File: src/rtl/top_master_pkg.sv
// Shared definitions for the microwave-oven controller: oven states,
// UART receiver states, VGA 640x480 timing, UART command bytes and
// small helpers for time clamping and 7-segment decoding.
package top_master_pkg;

    typedef enum logic [1:0] {
        ST_IDLE = 2'd0,
        ST_COOK = 2'd1,
        ST_DONE = 2'd2
    } state_t;

    typedef enum logic [1:0] {
        RX_IDLE  = 2'd0,
        RX_START = 2'd1,
        RX_DATA  = 2'd2,
        RX_STOP  = 2'd3
    } rx_state_t;

    localparam logic [5:0] MAX_UNIT = 6'd59;

    // VGA 640x480, counted in pixel-enable periods
    localparam logic [9:0] H_ACTIVE     = 10'd640;
    localparam logic [9:0] H_SYNC_START = 10'd656;
    localparam logic [9:0] H_SYNC_END   = 10'd751;
    localparam logic [9:0] H_TOTAL      = 10'd800;
    localparam logic [9:0] V_ACTIVE     = 10'd480;
    localparam logic [9:0] V_SYNC_START = 10'd490;
    localparam logic [9:0] V_SYNC_END   = 10'd491;
    localparam logic [9:0] V_TOTAL      = 10'd525;

    localparam logic [7:0] CMD_UP    = 8'h55;  // 'U'
    localparam logic [7:0] CMD_DWN   = 8'h44;  // 'D'
    localparam logic [7:0] CMD_START = 8'h53;  // 'S'

    function automatic logic [5:0] clamp_unit(input logic [5:0] v);
        return (v > MAX_UNIT) ? MAX_UNIT : v;
    endfunction

    // Tens digit of a 0..59 value
    function automatic logic [3:0] tens_of(input logic [5:0] v);
        if (v >= 6'd50)      return 4'd5;
        else if (v >= 6'd40) return 4'd4;
        else if (v >= 6'd30) return 4'd3;
        else if (v >= 6'd20) return 4'd2;
        else if (v >= 6'd10) return 4'd1;
        else                 return 4'd0;
    endfunction

    function automatic logic [3:0] ones_of(input logic [5:0] v);
        return 4'(v - 6'(tens_of(v)) * 6'd10);
    endfunction

    // Active-low segments ordered {g,f,e,d,c,b,a}
    function automatic logic [6:0] seg_decode(input logic [3:0] d);
        case (d)
            4'd0:    return 7'h40;
            4'd1:    return 7'h79;
            4'd2:    return 7'h24;
            4'd3:    return 7'h30;
            4'd4:    return 7'h19;
            4'd5:    return 7'h12;
            4'd6:    return 7'h02;
            4'd7:    return 7'h78;
            4'd8:    return 7'h00;
            4'd9:    return 7'h10;
            default: return 7'h7F;
        endcase
    endfunction

endpackage

File: src/rtl/top_master_debounce.sv
// Button conditioner: 2-FF synchronizer followed by a stability filter.
// A new level is accepted only after DEBOUNCE_CYCLES consecutive cycles
// of disagreement with the current accepted level; an accepted rising
// edge produces a single-cycle pulse.
module top_master_debounce #(
    parameter int DEBOUNCE_CYCLES = 1_000_000
) (
    input  logic i_clk,
    input  logic i_rst,
    input  logic i_raw,
    output logic o_pulse
);

    localparam int              CW     = $clog2(DEBOUNCE_CYCLES + 1);
    localparam logic [CW-1:0]   RELOAD = CW'(DEBOUNCE_CYCLES - 1);

    logic [1:0]    r_sync;
    logic          r_stable;
    logic [CW-1:0] r_cnt;
    logic          r_pulse;
    logic          w_sync;

    assign w_sync  = r_sync[1];
    assign o_pulse = r_pulse;

    // Bring the raw button into the clock domain
    always_ff @(posedge i_clk) begin
        if (i_rst) r_sync <= 2'b00;
        else       r_sync <= {r_sync[0], i_raw};
    end

    // Down-count while the input disagrees with the accepted level
    always_ff @(posedge i_clk) begin
        if (i_rst) begin
            r_cnt    <= '0;
            r_stable <= 1'b0;
            r_pulse  <= 1'b0;
        end else begin
            r_pulse <= 1'b0;
            if (w_sync == r_stable) begin
                r_cnt <= RELOAD;
            end else if (r_cnt == '0) begin
                r_stable <= w_sync;
                r_pulse  <= w_sync;
            end else begin
                r_cnt <= r_cnt - 1'b1;
            end
        end
    end

endmodule

File: src/rtl/top_master.sv
// Microwave-oven controller top level: MM:SS cook timer, 8-digit
// multiplexed 7-segment display, status LEDs and a 640x480 VGA state
// colour. Optional UART command input enabled by defining UART_CMD_EN.
//
// state   | meaning
// --------+---------------------------------------------
// ST_IDLE | time adjustable by up/down, start begins cook
// ST_COOK | counting down once per tick, buttons ignored
// ST_DONE | reached 00:00, start reloads preset -> idle
module top_master
    import top_master_pkg::*;
#(
    parameter int CLK_HZ          = 100_000_000,
    parameter int DEBOUNCE_CYCLES = 1_000_000,
    parameter int REFRESH_CYCLES  = 100_000,
    parameter int TICK_CYCLES     = CLK_HZ,
    parameter int CLKS_PER_BIT    = 868
) (
    input  logic       sys_clk,
    input  logic       sys_rst,
    input  logic       btn_up,
    input  logic       btn_dwn,
    input  logic       btn_start,
    input  logic       rx,
    input  logic [5:0] load_minutes,
    input  logic [5:0] load_seconds,
    output logic [7:0] AN,
    output logic [6:0] display,
    output logic       DP,
    output logic [15:0] LED,
    output logic       start,
    output logic       idle,
    output logic       Hsynq,
    output logic       Vsynq,
    output logic [3:0] Red,
    output logic [3:0] Green,
    output logic [3:0] Blue
);

    localparam int            TW        = $clog2(TICK_CYCLES);
    localparam logic [TW-1:0] TICK_LAST = TW'(TICK_CYCLES - 1);
    localparam int            RW        = $clog2(REFRESH_CYCLES);
    localparam logic [RW-1:0] REF_LAST  = RW'(REFRESH_CYCLES - 1);

    state_t        r_state, w_state_nxt;
    logic [5:0]    r_min, r_sec, w_min_nxt, w_sec_nxt;
    logic [TW-1:0] r_tick;
    logic          w_tick;
    logic          w_btn_up_p, w_btn_dwn_p, w_btn_start_p;
    logic          w_uart_up, w_uart_dwn, w_uart_start;
    logic          w_up_p, w_dwn_p, w_start_p;

    top_master_debounce #(.DEBOUNCE_CYCLES(DEBOUNCE_CYCLES)) u_deb_up (
        .i_clk(sys_clk), .i_rst(sys_rst), .i_raw(btn_up), .o_pulse(w_btn_up_p));
    top_master_debounce #(.DEBOUNCE_CYCLES(DEBOUNCE_CYCLES)) u_deb_dwn (
        .i_clk(sys_clk), .i_rst(sys_rst), .i_raw(btn_dwn), .o_pulse(w_btn_dwn_p));
    top_master_debounce #(.DEBOUNCE_CYCLES(DEBOUNCE_CYCLES)) u_deb_start (
        .i_clk(sys_clk), .i_rst(sys_rst), .i_raw(btn_start), .o_pulse(w_btn_start_p));

`ifdef UART_CMD_EN
    localparam int            UW       = $clog2(CLKS_PER_BIT);
    localparam logic [UW-1:0] BIT_LAST = UW'(CLKS_PER_BIT - 1);
    localparam logic [UW-1:0] HALF     = UW'(CLKS_PER_BIT / 2 - 1);

    rx_state_t     r_rx_state, w_rx_state_nxt;
    logic [1:0]    r_rx_sync;
    logic [UW-1:0] r_rx_cnt;
    logic [2:0]    r_rx_bit;
    logic [7:0]    r_rx_shift;
    logic [7:0]    r_rx_byte;
    logic          r_rx_valid;
    logic          w_rx;
    logic          w_rx_cnt_zero;

    assign w_rx          = r_rx_sync[1];
    assign w_rx_cnt_zero = (r_rx_cnt == '0);

    // Receiver state register
    always_ff @(posedge sys_clk) begin
        if (sys_rst) r_rx_state <= RX_IDLE;
        else         r_rx_state <= w_rx_state_nxt;
    end

    // Receiver next state; a start bit gone high by mid-bit is dropped
    always_comb begin
        w_rx_state_nxt = r_rx_state;
        case (r_rx_state)
            RX_IDLE:  if (!w_rx) w_rx_state_nxt = RX_START;
            RX_START: if (w_rx_cnt_zero) w_rx_state_nxt = w_rx ? RX_IDLE : RX_DATA;
            RX_DATA:  if (w_rx_cnt_zero && r_rx_bit == 3'd7) w_rx_state_nxt = RX_STOP;
            RX_STOP:  if (w_rx_cnt_zero) w_rx_state_nxt = RX_IDLE;
            default:  w_rx_state_nxt = RX_IDLE;
        endcase
    end

    // Receiver datapath: mid-bit sampling with a reloading down-counter
    always_ff @(posedge sys_clk) begin
        if (sys_rst) begin
            r_rx_sync  <= 2'b11;
            r_rx_cnt   <= '0;
            r_rx_bit   <= '0;
            r_rx_shift <= '0;
            r_rx_byte  <= '0;
            r_rx_valid <= 1'b0;
        end else begin
            r_rx_sync  <= {r_rx_sync[0], rx};
            r_rx_valid <= 1'b0;
            case (r_rx_state)
                RX_IDLE: begin
                    r_rx_cnt <= HALF;
                    r_rx_bit <= '0;
                end
                RX_START: begin
                    if (w_rx_cnt_zero) r_rx_cnt <= BIT_LAST;
                    else               r_rx_cnt <= r_rx_cnt - 1'b1;
                end
                RX_DATA: begin
                    if (w_rx_cnt_zero) begin
                        r_rx_shift <= {w_rx, r_rx_shift[7:1]};
                        r_rx_bit   <= r_rx_bit + 3'd1;
                        r_rx_cnt   <= BIT_LAST;
                    end else begin
                        r_rx_cnt <= r_rx_cnt - 1'b1;
                    end
                end
                RX_STOP: begin
                    if (w_rx_cnt_zero) begin
                        r_rx_valid <= w_rx;
                        r_rx_byte  <= r_rx_shift;
                    end else begin
                        r_rx_cnt <= r_rx_cnt - 1'b1;
                    end
                end
                default: r_rx_cnt <= '0;
            endcase
        end
    end

    assign w_uart_up    = r_rx_valid && (r_rx_byte == CMD_UP);
    assign w_uart_dwn   = r_rx_valid && (r_rx_byte == CMD_DWN);
    assign w_uart_start = r_rx_valid && (r_rx_byte == CMD_START);
`else
    logic w_unused_rx;
    assign w_unused_rx  = rx;
    assign w_uart_up    = 1'b0;
    assign w_uart_dwn   = 1'b0;
    assign w_uart_start = 1'b0;
`endif

    assign w_up_p    = w_btn_up_p    | w_uart_up;
    assign w_dwn_p   = w_btn_dwn_p   | w_uart_dwn;
    assign w_start_p = w_btn_start_p | w_uart_start;

    // Countdown second tick, restarted on every entry to cooking
    always_ff @(posedge sys_clk) begin
        if (sys_rst || r_state != ST_COOK || r_tick == TICK_LAST) r_tick <= '0;
        else                                                     r_tick <= r_tick + 1'b1;
    end

    assign w_tick = (r_state == ST_COOK) && (r_tick == TICK_LAST);

    // Oven state and time registers
    always_ff @(posedge sys_clk) begin
        if (sys_rst) begin
            r_state <= ST_IDLE;
            r_min   <= clamp_unit(load_minutes);
            r_sec   <= clamp_unit(load_seconds);
        end else begin
            r_state <= w_state_nxt;
            r_min   <= w_min_nxt;
            r_sec   <= w_sec_nxt;
        end
    end

    // Next state and time; in idle start beats up beats down
    always_comb begin
        w_state_nxt = r_state;
        w_min_nxt   = r_min;
        w_sec_nxt   = r_sec;
        case (r_state)
            ST_IDLE: begin
                if (w_start_p) begin
                    if (r_min != 6'd0 || r_sec != 6'd0) w_state_nxt = ST_COOK;
                end else if (w_up_p) begin
                    if (r_min < MAX_UNIT) w_min_nxt = r_min + 6'd1;
                end else if (w_dwn_p) begin
                    if (r_min != 6'd0) w_min_nxt = r_min - 6'd1;
                end
            end
            ST_COOK: begin
                if (w_tick) begin
                    if (r_sec != 6'd0) begin
                        w_sec_nxt = r_sec - 6'd1;
                        if (r_min == 6'd0 && r_sec == 6'd1) w_state_nxt = ST_DONE;
                    end else begin
                        w_sec_nxt = MAX_UNIT;
                        w_min_nxt = r_min - 6'd1;
                    end
                end
            end
            ST_DONE: begin
                w_min_nxt = 6'd0;
                w_sec_nxt = 6'd0;
                if (w_start_p) begin
                    w_state_nxt = ST_IDLE;
                    w_min_nxt   = clamp_unit(load_minutes);
                    w_sec_nxt   = clamp_unit(load_seconds);
                end
            end
            default: w_state_nxt = ST_IDLE;
        endcase
    end

    assign idle  = (r_state == ST_IDLE);
    assign start = (r_state == ST_COOK);

    logic [15:0] r_led;
    assign LED = r_led;

    // Status LEDs
    always_ff @(posedge sys_clk) begin
        if (sys_rst) r_led <= '0;
        else         r_led <= {(r_state == ST_DONE) ? 2'b11 : 2'b00,
                               r_state == ST_COOK, r_state == ST_IDLE, r_min, r_sec};
    end

    logic [RW-1:0] r_refresh;
    logic [1:0]    r_digit;
    logic [7:0]    r_an;
    logic [6:0]    r_seg;
    logic          r_dp;
    logic [3:0]    w_digit_val;

    // Digit scan timer
    always_ff @(posedge sys_clk) begin
        if (sys_rst) begin
            r_refresh <= '0;
            r_digit   <= '0;
        end else if (r_refresh == REF_LAST) begin
            r_refresh <= '0;
            r_digit   <= r_digit + 2'd1;
        end else begin
            r_refresh <= r_refresh + 1'b1;
        end
    end

    // Digit value for the scanned position: sec ones, sec tens, min ones, min tens
    always_comb begin
        w_digit_val = '0;
        case (r_digit)
            2'd0:    w_digit_val = ones_of(r_sec);
            2'd1:    w_digit_val = tens_of(r_sec);
            2'd2:    w_digit_val = ones_of(r_min);
            default: w_digit_val = tens_of(r_min);
        endcase
    end

    // Display drivers; DP marks the minutes-ones digit as the separator
    always_ff @(posedge sys_clk) begin
        if (sys_rst) begin
            r_an  <= 8'hFF;
            r_seg <= 7'h7F;
            r_dp  <= 1'b1;
        end else begin
            r_an  <= {4'hF, ~(4'b0001 << r_digit)};
            r_seg <= seg_decode(w_digit_val);
            r_dp  <= (r_digit != 2'd2);
        end
    end

    assign AN      = r_an;
    assign display = r_seg;
    assign DP      = r_dp;

    logic [1:0]  r_pix_div;
    logic [9:0]  r_hcnt, r_vcnt;
    logic        r_hs, r_vs;
    logic [11:0] r_rgb;
    logic        w_pix_en;

    assign w_pix_en = (r_pix_div == 2'd3);

    // VGA pixel raster counters
    always_ff @(posedge sys_clk) begin
        if (sys_rst) begin
            r_pix_div <= '0;
            r_hcnt    <= '0;
            r_vcnt    <= '0;
        end else begin
            r_pix_div <= r_pix_div + 2'd1;
            if (w_pix_en) begin
                if (r_hcnt == H_TOTAL - 10'd1) begin
                    r_hcnt <= '0;
                    r_vcnt <= (r_vcnt == V_TOTAL - 10'd1) ? 10'd0 : r_vcnt + 10'd1;
                end else begin
                    r_hcnt <= r_hcnt + 10'd1;
                end
            end
        end
    end

    // VGA syncs and state colour
    always_ff @(posedge sys_clk) begin
        if (sys_rst) begin
            r_hs  <= 1'b1;
            r_vs  <= 1'b1;
            r_rgb <= '0;
        end else begin
            r_hs <= !(r_hcnt >= H_SYNC_START && r_hcnt <= H_SYNC_END);
            r_vs <= !(r_vcnt >= V_SYNC_START && r_vcnt <= V_SYNC_END);
            if (r_hcnt < H_ACTIVE && r_vcnt < V_ACTIVE) begin
                case (r_state)
                    ST_IDLE: r_rgb <= 12'h0F0;
                    ST_COOK: r_rgb <= 12'hF00;
                    ST_DONE: r_rgb <= 12'h00F;
                    default: r_rgb <= 12'h000;
                endcase
            end else begin
                r_rgb <= '0;
            end
        end
    end

    assign Hsynq = r_hs;
    assign Vsynq = r_vs;
    assign Red   = r_rgb[11:8];
    assign Green = r_rgb[7:4];
    assign Blue  = r_rgb[3:0];

endmodule

File: config.mk
export PLATFORM = asap7
export DESIGN_NAME = top_master
export DESIGN_NICKNAME = d
export VERILOG_FILES = /design/src/rtl/top_master_pkg.sv /design/src/rtl/top_master_debounce.sv /design/src/rtl/top_master.sv
export SDC_FILE = /design/constraint.sdc
export NUM_CORES = 1
export LEC_CHECK = 0
export BUFFER_PORTS_ARGS = -buffer_cell BUFx2_ASAP7_75t_R
export CAP_MARGIN = 20
export CORE_MARGIN = 2.5
export CORE_UTILIZATION = 55
export CORNER = BC
export CTS_BUF_LIST = BUFx4_ASAP7_75t_R BUFx8_ASAP7_75t_R
export DETAILED_ROUTE_END_ITERATION = 8
export GPL_TIMING_DRIVEN = 0
export PLACE_DENSITY = 0.75
export SKIP_LAST_GASP = 1
export SLEW_MARGIN = 30
export SYNTH_ARGS = -nofsm -noshare
export SYNTH_HDL_FRONTEND = slang
export SYNTH_HIERARCHICAL = 1
export SYNTH_MINIMUM_KEEP_SIZE = 0
export SYNTH_SLANG_ARGS = --single-unit
File: constraint.sdc
# times in ps, capacitances in fF
create_clock -name sys_clk -period 390 [get_ports sys_clk]
set_input_delay 39 -clock sys_clk [delete_from_list [all_inputs] [get_ports sys_clk]]
set_output_delay 39 -clock sys_clk [all_outputs]
set_load 2 [all_outputs]
==> impl_metrics.toml, run 1 <==
[outcome]
run_status = "completed"

[floorplanning]
die-width_um = 21.1
die-height_um = 21.1
placementRows = 58
design.die.area_um2 = 445
floorplan.initialDensity_pct = 56.8
floorplan.io_pins = 66
core-area_um2 = 251

[power]
p_leak_nw = 99.0
swShare_pct = 30.2
report.power.total_mw = 1.63
power_frac_clock_pct = 31.7
net-switching-power_mw = 0.493
p_int_mw = 1.14
power_density_nw_per_um2 = 10500
peakVddDrop_v = 0.00568
power.combinational.fraction_pct = 20.2
share_seq_of_total_power_pct = 48.1

[critical_path]
path_max_fanout = 10
setup.reg_to_reg.worst_slack_ps = 24
reg2reg_from = "r_sec[3]$_DFFE_PP_"
critPathMaxStageDelay_ps = 35
critical_path.cell_chain = "BUFx2 -> OR3x1 -> OA21x2 -> OA211x2 -> OR3x1 -> FAx1 -> AND2x2 -> AO21x1 -> AO21x1 -> OA31x2 -> OA211x2 -> NAND2x1 -> AO21x1 -> OR2x2"
worst_setup_path_start_kind = "register"
worst-setup-path-type = "register to register"
crit_slowest_cell = "DFFHQNx1_ASAP7_75t_R"
rr_endpoint = "display[6]$_SDFF_PP1_"
worstRegToRegCells = 14
setup.worst_path.end_class = "register"
critical_path_required_ps = 441
critical-path-top-cell-by-count = "AO21x1_ASAP7_75t_R"
cp_arrival_ps = 417

[grt]
grt_overflow_total = 0
grt_first_pass_wirelength_um = 4170
grt_usage_pct = 6.75
via_count_of_the_first_global_routing_pass = 8885
maximum_number_of_pins_on_one_net_before_global_route_repair = 18

[clocking]
ctsRootBufferMaster = "BUFx4_ASAP7_75t_R"
cts_resized = 0
clockBufferDepth = 2
cts-buffers-inserted = 17
clock_sinks = 185
htreeDepth = 4
path_clk_slew_ps = 17
tritoncts = "built"
worst_skew_pair.late_latency_ps = 60

[logic_synthesis]
simple_gate_share_of_the_synthesized_area_pct = 32.7
synth-compound-area-share_pct = 17.8
synth-warning-count = 35
yosys.area_share.adder_pct = 0.378
synth-seq-area-share_pct = 37.8
combinational_family_with_the_most_area_after_synthesis = "simple AND/OR/NAND/NOR gates"
synth_cell_type_count = 47
yosys.area_share.xor_xnor_pct = 3.71
synthesis.area_per_instance_um2 = 0.128
postSynthCellCount = 1112
count_of_state_elements_after_synthesis = 185
post_synth_instance_area_um2 = 143

[sta]
timing.final.crit_share_pct = 93.9
final-hold-violation-count = 0
tns_ps = 0
maxClockFrequency_mhz = 2730
setup_viol_count_final = 0
rsz0062_at_grt = "no"
timing_worst_slew_pin_value_ps = 63.4
finClkSkew_ps = 5.08
fin_ws_ps = 23.8
final_max_slew_viol_count = 0
timing.max_slew.rel_slack_pct = 80.2
timing.final.crit_period_ps = 366

[finish]
final_cell_area_um2 = 156
num-nets-final = 1222
area_delta_synth_final_pct = 9.49
antenna_cells_inserted = 0
finalNonFillerCells = 1331
share_of_cells_above_drive_strength_1_pct = 32.0

[detailed_routing]
drt-total-wl_um = 2540
drc = 0
dr_total_vias = 9746
route.detailed.vias_per_inst = 7.32
first_iter_violations = 309
wl_per_cell_um = 1.91
drtAntennaViolNets = 0
first_pass_iters = 4

[hold_path]
min_path_cells = 3
holdCritStartpoint = "load_seconds[3]"
worstHoldPathType = "primary input to register"
hold_path_end = "r_sec[3]$_DFFE_PP_"

[place]
place.gp.congestion = 0.552
placedCellCount = 1291
place_area_um2 = 151
hpwl_um = 1880
preCtsSetupSlack_ps = 26.2
port_buffers = 60

[flow_run]
max-cap-violations = 0
## cells by family (layout without fill, tap and decap cells)
family | count (synthesis) | count (layout)
compound gates | 217 | 217
other cells | 1 | 4
fa+ha+maj | 3 | 3
flops | 185 | 185
buf+inv | 188 | 288
simple gates | 485 | 485
xor+xnor | 33 | 33
## worst max-delay path by stage
stage | from | endpoint | slack [ps] | cells after the start
2_1_floorplan | r_sec[3]$_DFFE_PP_ | display[6]$_SDFF_PP1_ | 47 | 14
3_3_place_gp | r_sec[3]$_DFFE_PP_ | display[6]$_SDFF_PP1_ | 25 | 14
3_5_place_dp | r_sec[3]$_DFFE_PP_ | display[6]$_SDFF_PP1_ | 26 | 14
4_1_cts | r_sec[3]$_DFFE_PP_ | display[6]$_SDFF_PP1_ | 26 | 14
5_1_grt | r_sec[3]$_DFFE_PP_ | display[6]$_SDFF_PP1_ | 11 | 14
6_report | r_sec[3]$_DFFE_PP_ | display[6]$_SDFF_PP1_ | 24 | 14
## cells in the mapped netlist (all sizes together)
library cell,count,share of area (%)
NAND2,81,5.0
AO32,15,1.2
AO33,1,0.10
OR3,63,4.0
OA22,3,0.31
TIEHI,1,0.031
FA,2,0.29
XNOR2,14,1.6
OA21,35,2.5
AND2,64,4.0
XOR2,19,2.1
NOR2,45,2.8
AO21,54,3.3
AND3,93,5.7
AOI21,23,1.9
AO221,7,0.73
OA31,9,1.4
OA211,23,1.9
NOR3,3,0.34
OR5,18,1.5
AO22,4,0.37
AO31,2,0.33
MAJ,1,0.092
AOI221,3,0.43
OR4,16,1.2
DFFHQN,185,38
AO211,1,0.16
NAND3,16,1.8
AND4,43,3.2
BUF,64,3.7
OAI21,32,2.6
OR2,27,1.7
INV,124,3.8
AOI211,5,0.61
AND5,16,1.6
## critical path: cells and delay by family, from the launching register on
family	cells	cell delay (ps)
AO/OA/AOI/OAI	7	157
adder cells (fa/ha/maj)	1	34
buffers and inverters	1	26
flip-flops	1	35
AND/OR/NAND/NOR	5	101
## placed cells by master (no fill, tap or decap), types with 13 or more instances in the layout
master,synthesis,final
BUFx8_ASAP7_75t_R,0,16
AOI21x1_ASAP7_75t_R,23,23
OA211x2_ASAP7_75t_R,23,23
NAND2x1_ASAP7_75t_R,80,80
OR5x1_ASAP7_75t_R,18,18
OA21x2_ASAP7_75t_R,35,35
OAI21x1_ASAP7_75t_R,32,32
NOR2x1_ASAP7_75t_R,45,45
DFFHQNx1_ASAP7_75t_R,185,185
OR3x1_ASAP7_75t_R,56,56
AO21x1_ASAP7_75t_R,54,54
NAND3x1_ASAP7_75t_R,16,16
OR4x1_ASAP7_75t_R,13,13
BUFx2_ASAP7_75t_R,50,118
AND4x1_ASAP7_75t_R,31,31
XOR2x2_ASAP7_75t_R,19,19
OR2x2_ASAP7_75t_R,25,25
AND2x2_ASAP7_75t_R,63,63
AND3x1_ASAP7_75t_R,93,93
AO32x1_ASAP7_75t_R,15,15
INVx1_ASAP7_75t_R,124,124
AND5x1_ASAP7_75t_R,14,14
XNOR2x2_ASAP7_75t_R,14,14
## power by group through the flow
stage	registers [mW]	logic [mW]	clock network, mW
6_report	0.786	0.330	0.519
5_1_grt	0.788	0.347	0.544
4_1_cts	0.787	0.330	0.525
3_5_place_dp	0.811	0.328	0
3_3_place_gp	0.811	0.326	0
2_1_floorplan	0.808	0.279	0
## timing repair
item,CTS,global route
hold endpoints to repair,5,0
setup buffers,0,0
hold buffers,8,0
## stage by stage
| step | hold slack, ps | util (%) |
|---|---|---|
| floorplan | 32.8 | - |
| global placement | 32.8 | 59.9 |
| detailed placement | 33.1 | 59.9 |
| CTS | 2.65 | 62.2 |
| global route | 1.37 | 62.2 |
| finish | 4.53 | 62.2 |
## layer usage
layer,wire length [um],global-route usage (%)
M5,34,1.35
M3,1170,12.5
M6,0,0
M4,200,1.65
M7,0,0
M2,1130,17.3
## layout make-up
class,instances,area (um2)
Clock buffer,18,3.00
Timing Repair Buffer,68,4.96
Clock inverter,14,2.06
Tie cell,4,0.175
Fill cell,1348,95.0
Tap cell,116,3.38
Multi-Input combinational cell,738,77.9
Sequential cell,185,53.9
Inverter,124,5.42
Buffer,64,5.28
## flip-flops by register name (all words and copies together), names as in the netlist, 2 cells and up
signal	flops
AN	3
LED	15
display	7
r_digit	2
r_hcnt	10
r_min	6
r_pix_div	2
r_refresh	17
r_rgb	3
r_sec	6
r_state	2
r_tick	27
r_vcnt	10
u_deb_dwn/r_cnt	20
u_deb_dwn/r_sync	2
u_deb_start/r_cnt	20
u_deb_start/r_sync	2
u_deb_up/r_cnt	20
u_deb_up/r_sync	2
Note: power is estimated with default switching activity, not from simulation.
==> inputs of run 2 (changes only) <==
--- a/config.mk
+++ b/config.mk
@@ -7,6 +7,7 @@
 export LEC_CHECK = 0
 export BUFFER_PORTS_ARGS = -buffer_cell BUFx2_ASAP7_75t_R
 export CAP_MARGIN = 20
+export CORE_ASPECT_RATIO = 1.5
 export CORE_MARGIN = 2.5
 export CORE_UTILIZATION = 55
 export CORNER = BC
==> constraint.sdc (replaced) <==
# times in ps, capacitances in fF
create_clock -name sys_clk -period 390 [get_ports sys_clk]
set_input_delay 58.5 -clock sys_clk [delete_from_list [all_inputs] [get_ports sys_clk]]
set_output_delay 58.5 -clock sys_clk [all_outputs]
set_load 2 [all_outputs]
==> impl_metrics.toml, run 2 (synthesis gave the netlist of run 1 again) <==
[finish]
antenna_cells_inserted = 0
most-common-layout-cells = "185 x DFFHQNx1_ASAP7_75t_R, 124 x INVx1_ASAP7_75t_R, 110 x BUFx2_ASAP7_75t_R, 93 x AND3x1_ASAP7_75t_R, 80 x NAND2x1_ASAP7_75t_R"
num-nets-final = 1214
finalNonFillerCells = 1351
largest_register_ffs = 27
final_cell_area_um2 = 157
area_delta_synth_final_pct = 9.88
share_of_cells_above_drive_strength_1_pct = 31.6
mostFrequentLayoutCell = "DFFHQNx1_ASAP7_75t_R"
regMostFlops = "r_tick"

[power]
p_leak_nw = 98.8
power.combinational.fraction_pct = 20.0
power_frac_clock_pct = 32.2
power_density_nw_per_um2 = 10500
net-switching-power_mw = 0.506
peakVddDrop_v = 0.00359
p_int_mw = 1.14
report.power.total_mw = 1.65
swShare_pct = 30.8
share_seq_of_total_power_pct = 47.8

[grt]
grt_usage_pct = 6.92
via_count_of_the_first_global_routing_pass = 9076
grt_most_used_layer = "M3"
gr-usage-m4_pct = 1.99
maximum_number_of_pins_on_one_net_before_global_route_repair = 19
grt_first_pass_wirelength_um = 4170
grt_overflow_total = 0
grtUsagem2_pct = 14.1
global_route.usage.m3_pct = 15.3

[flow_run]
max-cap-violations = 0

[critical_path]
worst-setup-path-type = "register to register"
setup.worst_path.end_class = "register"
critical_path_required_ps = 442
cp_arrival_ps = 417
worstRegToRegCells = 14
worst_setup_path_start_kind = "register"
path_max_fanout = 10

[detailed_routing]
dr_total_vias = 9661
wl_per_cell_um = 1.89
drt-total-wl_um = 2560
first_iter_violations = 228
first_pass_iters = 4
route.detailed.vias_per_inst = 7.15
drc = 0
drtAntennaViolNets = 0

[outcome]
run_status = "completed"

[clocking]
ctsRootBufferMaster = "BUFx4_ASAP7_75t_R"
postcts_setup_bufs = 0
post_cts_hold_buffer_count = 0
htreeDepth = 4
tritoncts = "built"
cts-buffers-inserted = 17
worst_skew_pair.late_latency_ps = 62
clock_sinks = 185
clockBufferDepth = 2
cts_resized = 0
path_clk_slew_ps = 17

[floorplanning]
core-area_um2 = 254
floorplan.initialDensity_pct = 56.1
die-width_um = 18.1
floorplan.io_pins = 66
die-height_um = 24.7
placementRows = 72
design.die.area_um2 = 449

[place]
place.gp.congestion = 0.560
hpwl_um = 1950
port_buffers = 60
placedCellCount = 1319
place_area_um2 = 151
preCtsSetupSlack_ps = 23.0

[sta]
setup_viol_count_final = 0
timing.final.crit_share_pct = 93.5
timing_worst_slew_pin_value_ps = 62.8
finClkSkew_ps = 5.03
final_max_slew_viol_count = 0
rsz0062_at_grt = "no"
timing.final.crit_period_ps = 365
fin_ws_ps = 25.2
tns_ps = 0
final-hold-violation-count = 0
maxClockFrequency_mhz = 2740
timing.max_slew.rel_slack_pct = 80.4

[hold_path]
min_path_cells = 2
worstHoldPathType = "primary input to register"
## run 2: cell count changes in the layout (fill, tap and decap cells not counted), sizes merged
cell     before  now
BUF         150  141
CKINVDC       3    4
## run 2: layout make-up
class,instances,area (um2)
fill,1379,97.3
multi-input combinational,738,77.9
sequential,185,53.9
inverter,124,5.42
buffer,64,5.28
timing repair buffer,60,4.37
tap,144,4.20
clock buffer,17,2.90
clock inverter,15,2.48
tie,4,0.175
## run 2: metal layers
metal  up-vias  routed length [um]
M6           0                   0
M3         384                1380
M1        4027                   -
M5           0                  53
M7           -                   0
M2        5196                 973
M4          54                 157
## run 2: per-stage QoR
step,utilization [%],hold slack [ps]
3_3_place_gp,59.6,33.4
4_1_cts,61.7,3.40
3_5_place_dp,59.6,33.4
6_report,61.7,6.61
5_1_grt,61.7,1.51
2_1_floorplan,-,32.8
## run 2: worst paths after layout
| check | start | to | slack, ps |
|---|---|---|---|
| worst max register to register | r_sec[3]$_DFFE_PP_ | display[6]$_SDFF_PP1_ | 25 |
| worst max-delay path | r_sec[3]$_DFFE_PP_ | display[6]$_SDFF_PP1_ | 25 |
| worst min-delay path | btn_up | u_deb_up/r_sync[0]$_SDFF_PP0_ | 7 |
| worst min register to register | u_deb_start/r_sync[0]$_SDFF_PP0_ | u_deb_start/r_sync[1]$_SDFF_PP0_ | 30 |
## run 2: power by group through the flow
stage	logic, mW	clock network, mW	registers (mW)
floorplan	0.279	0	0.808
global placement	0.328	0	0.811
detailed placement	0.329	0	0.811
CTS	0.330	0.537	0.787
global route	0.345	0.556	0.789
finish	0.329	0.529	0.787
## run 2: worst max-delay path: stages (launching register included)
cell,delay [ps]
DFFHQNx1_ASAP7_75t_R,35
BUFx2_ASAP7_75t_R,25
OR3x1_ASAP7_75t_R,24
OA21x2_ASAP7_75t_R,13
OA211x2_ASAP7_75t_R,31
OR3x1_ASAP7_75t_R,27
FAx1_ASAP7_75t_R,33
AND2x2_ASAP7_75t_R,19
AO21x1_ASAP7_75t_R,15
AO21x1_ASAP7_75t_R,26
OA31x2_ASAP7_75t_R,26
OA211x2_ASAP7_75t_R,29
NAND2x1_ASAP7_75t_R,18
AO21x1_ASAP7_75t_R,17
OR2x2_ASAP7_75t_R,14
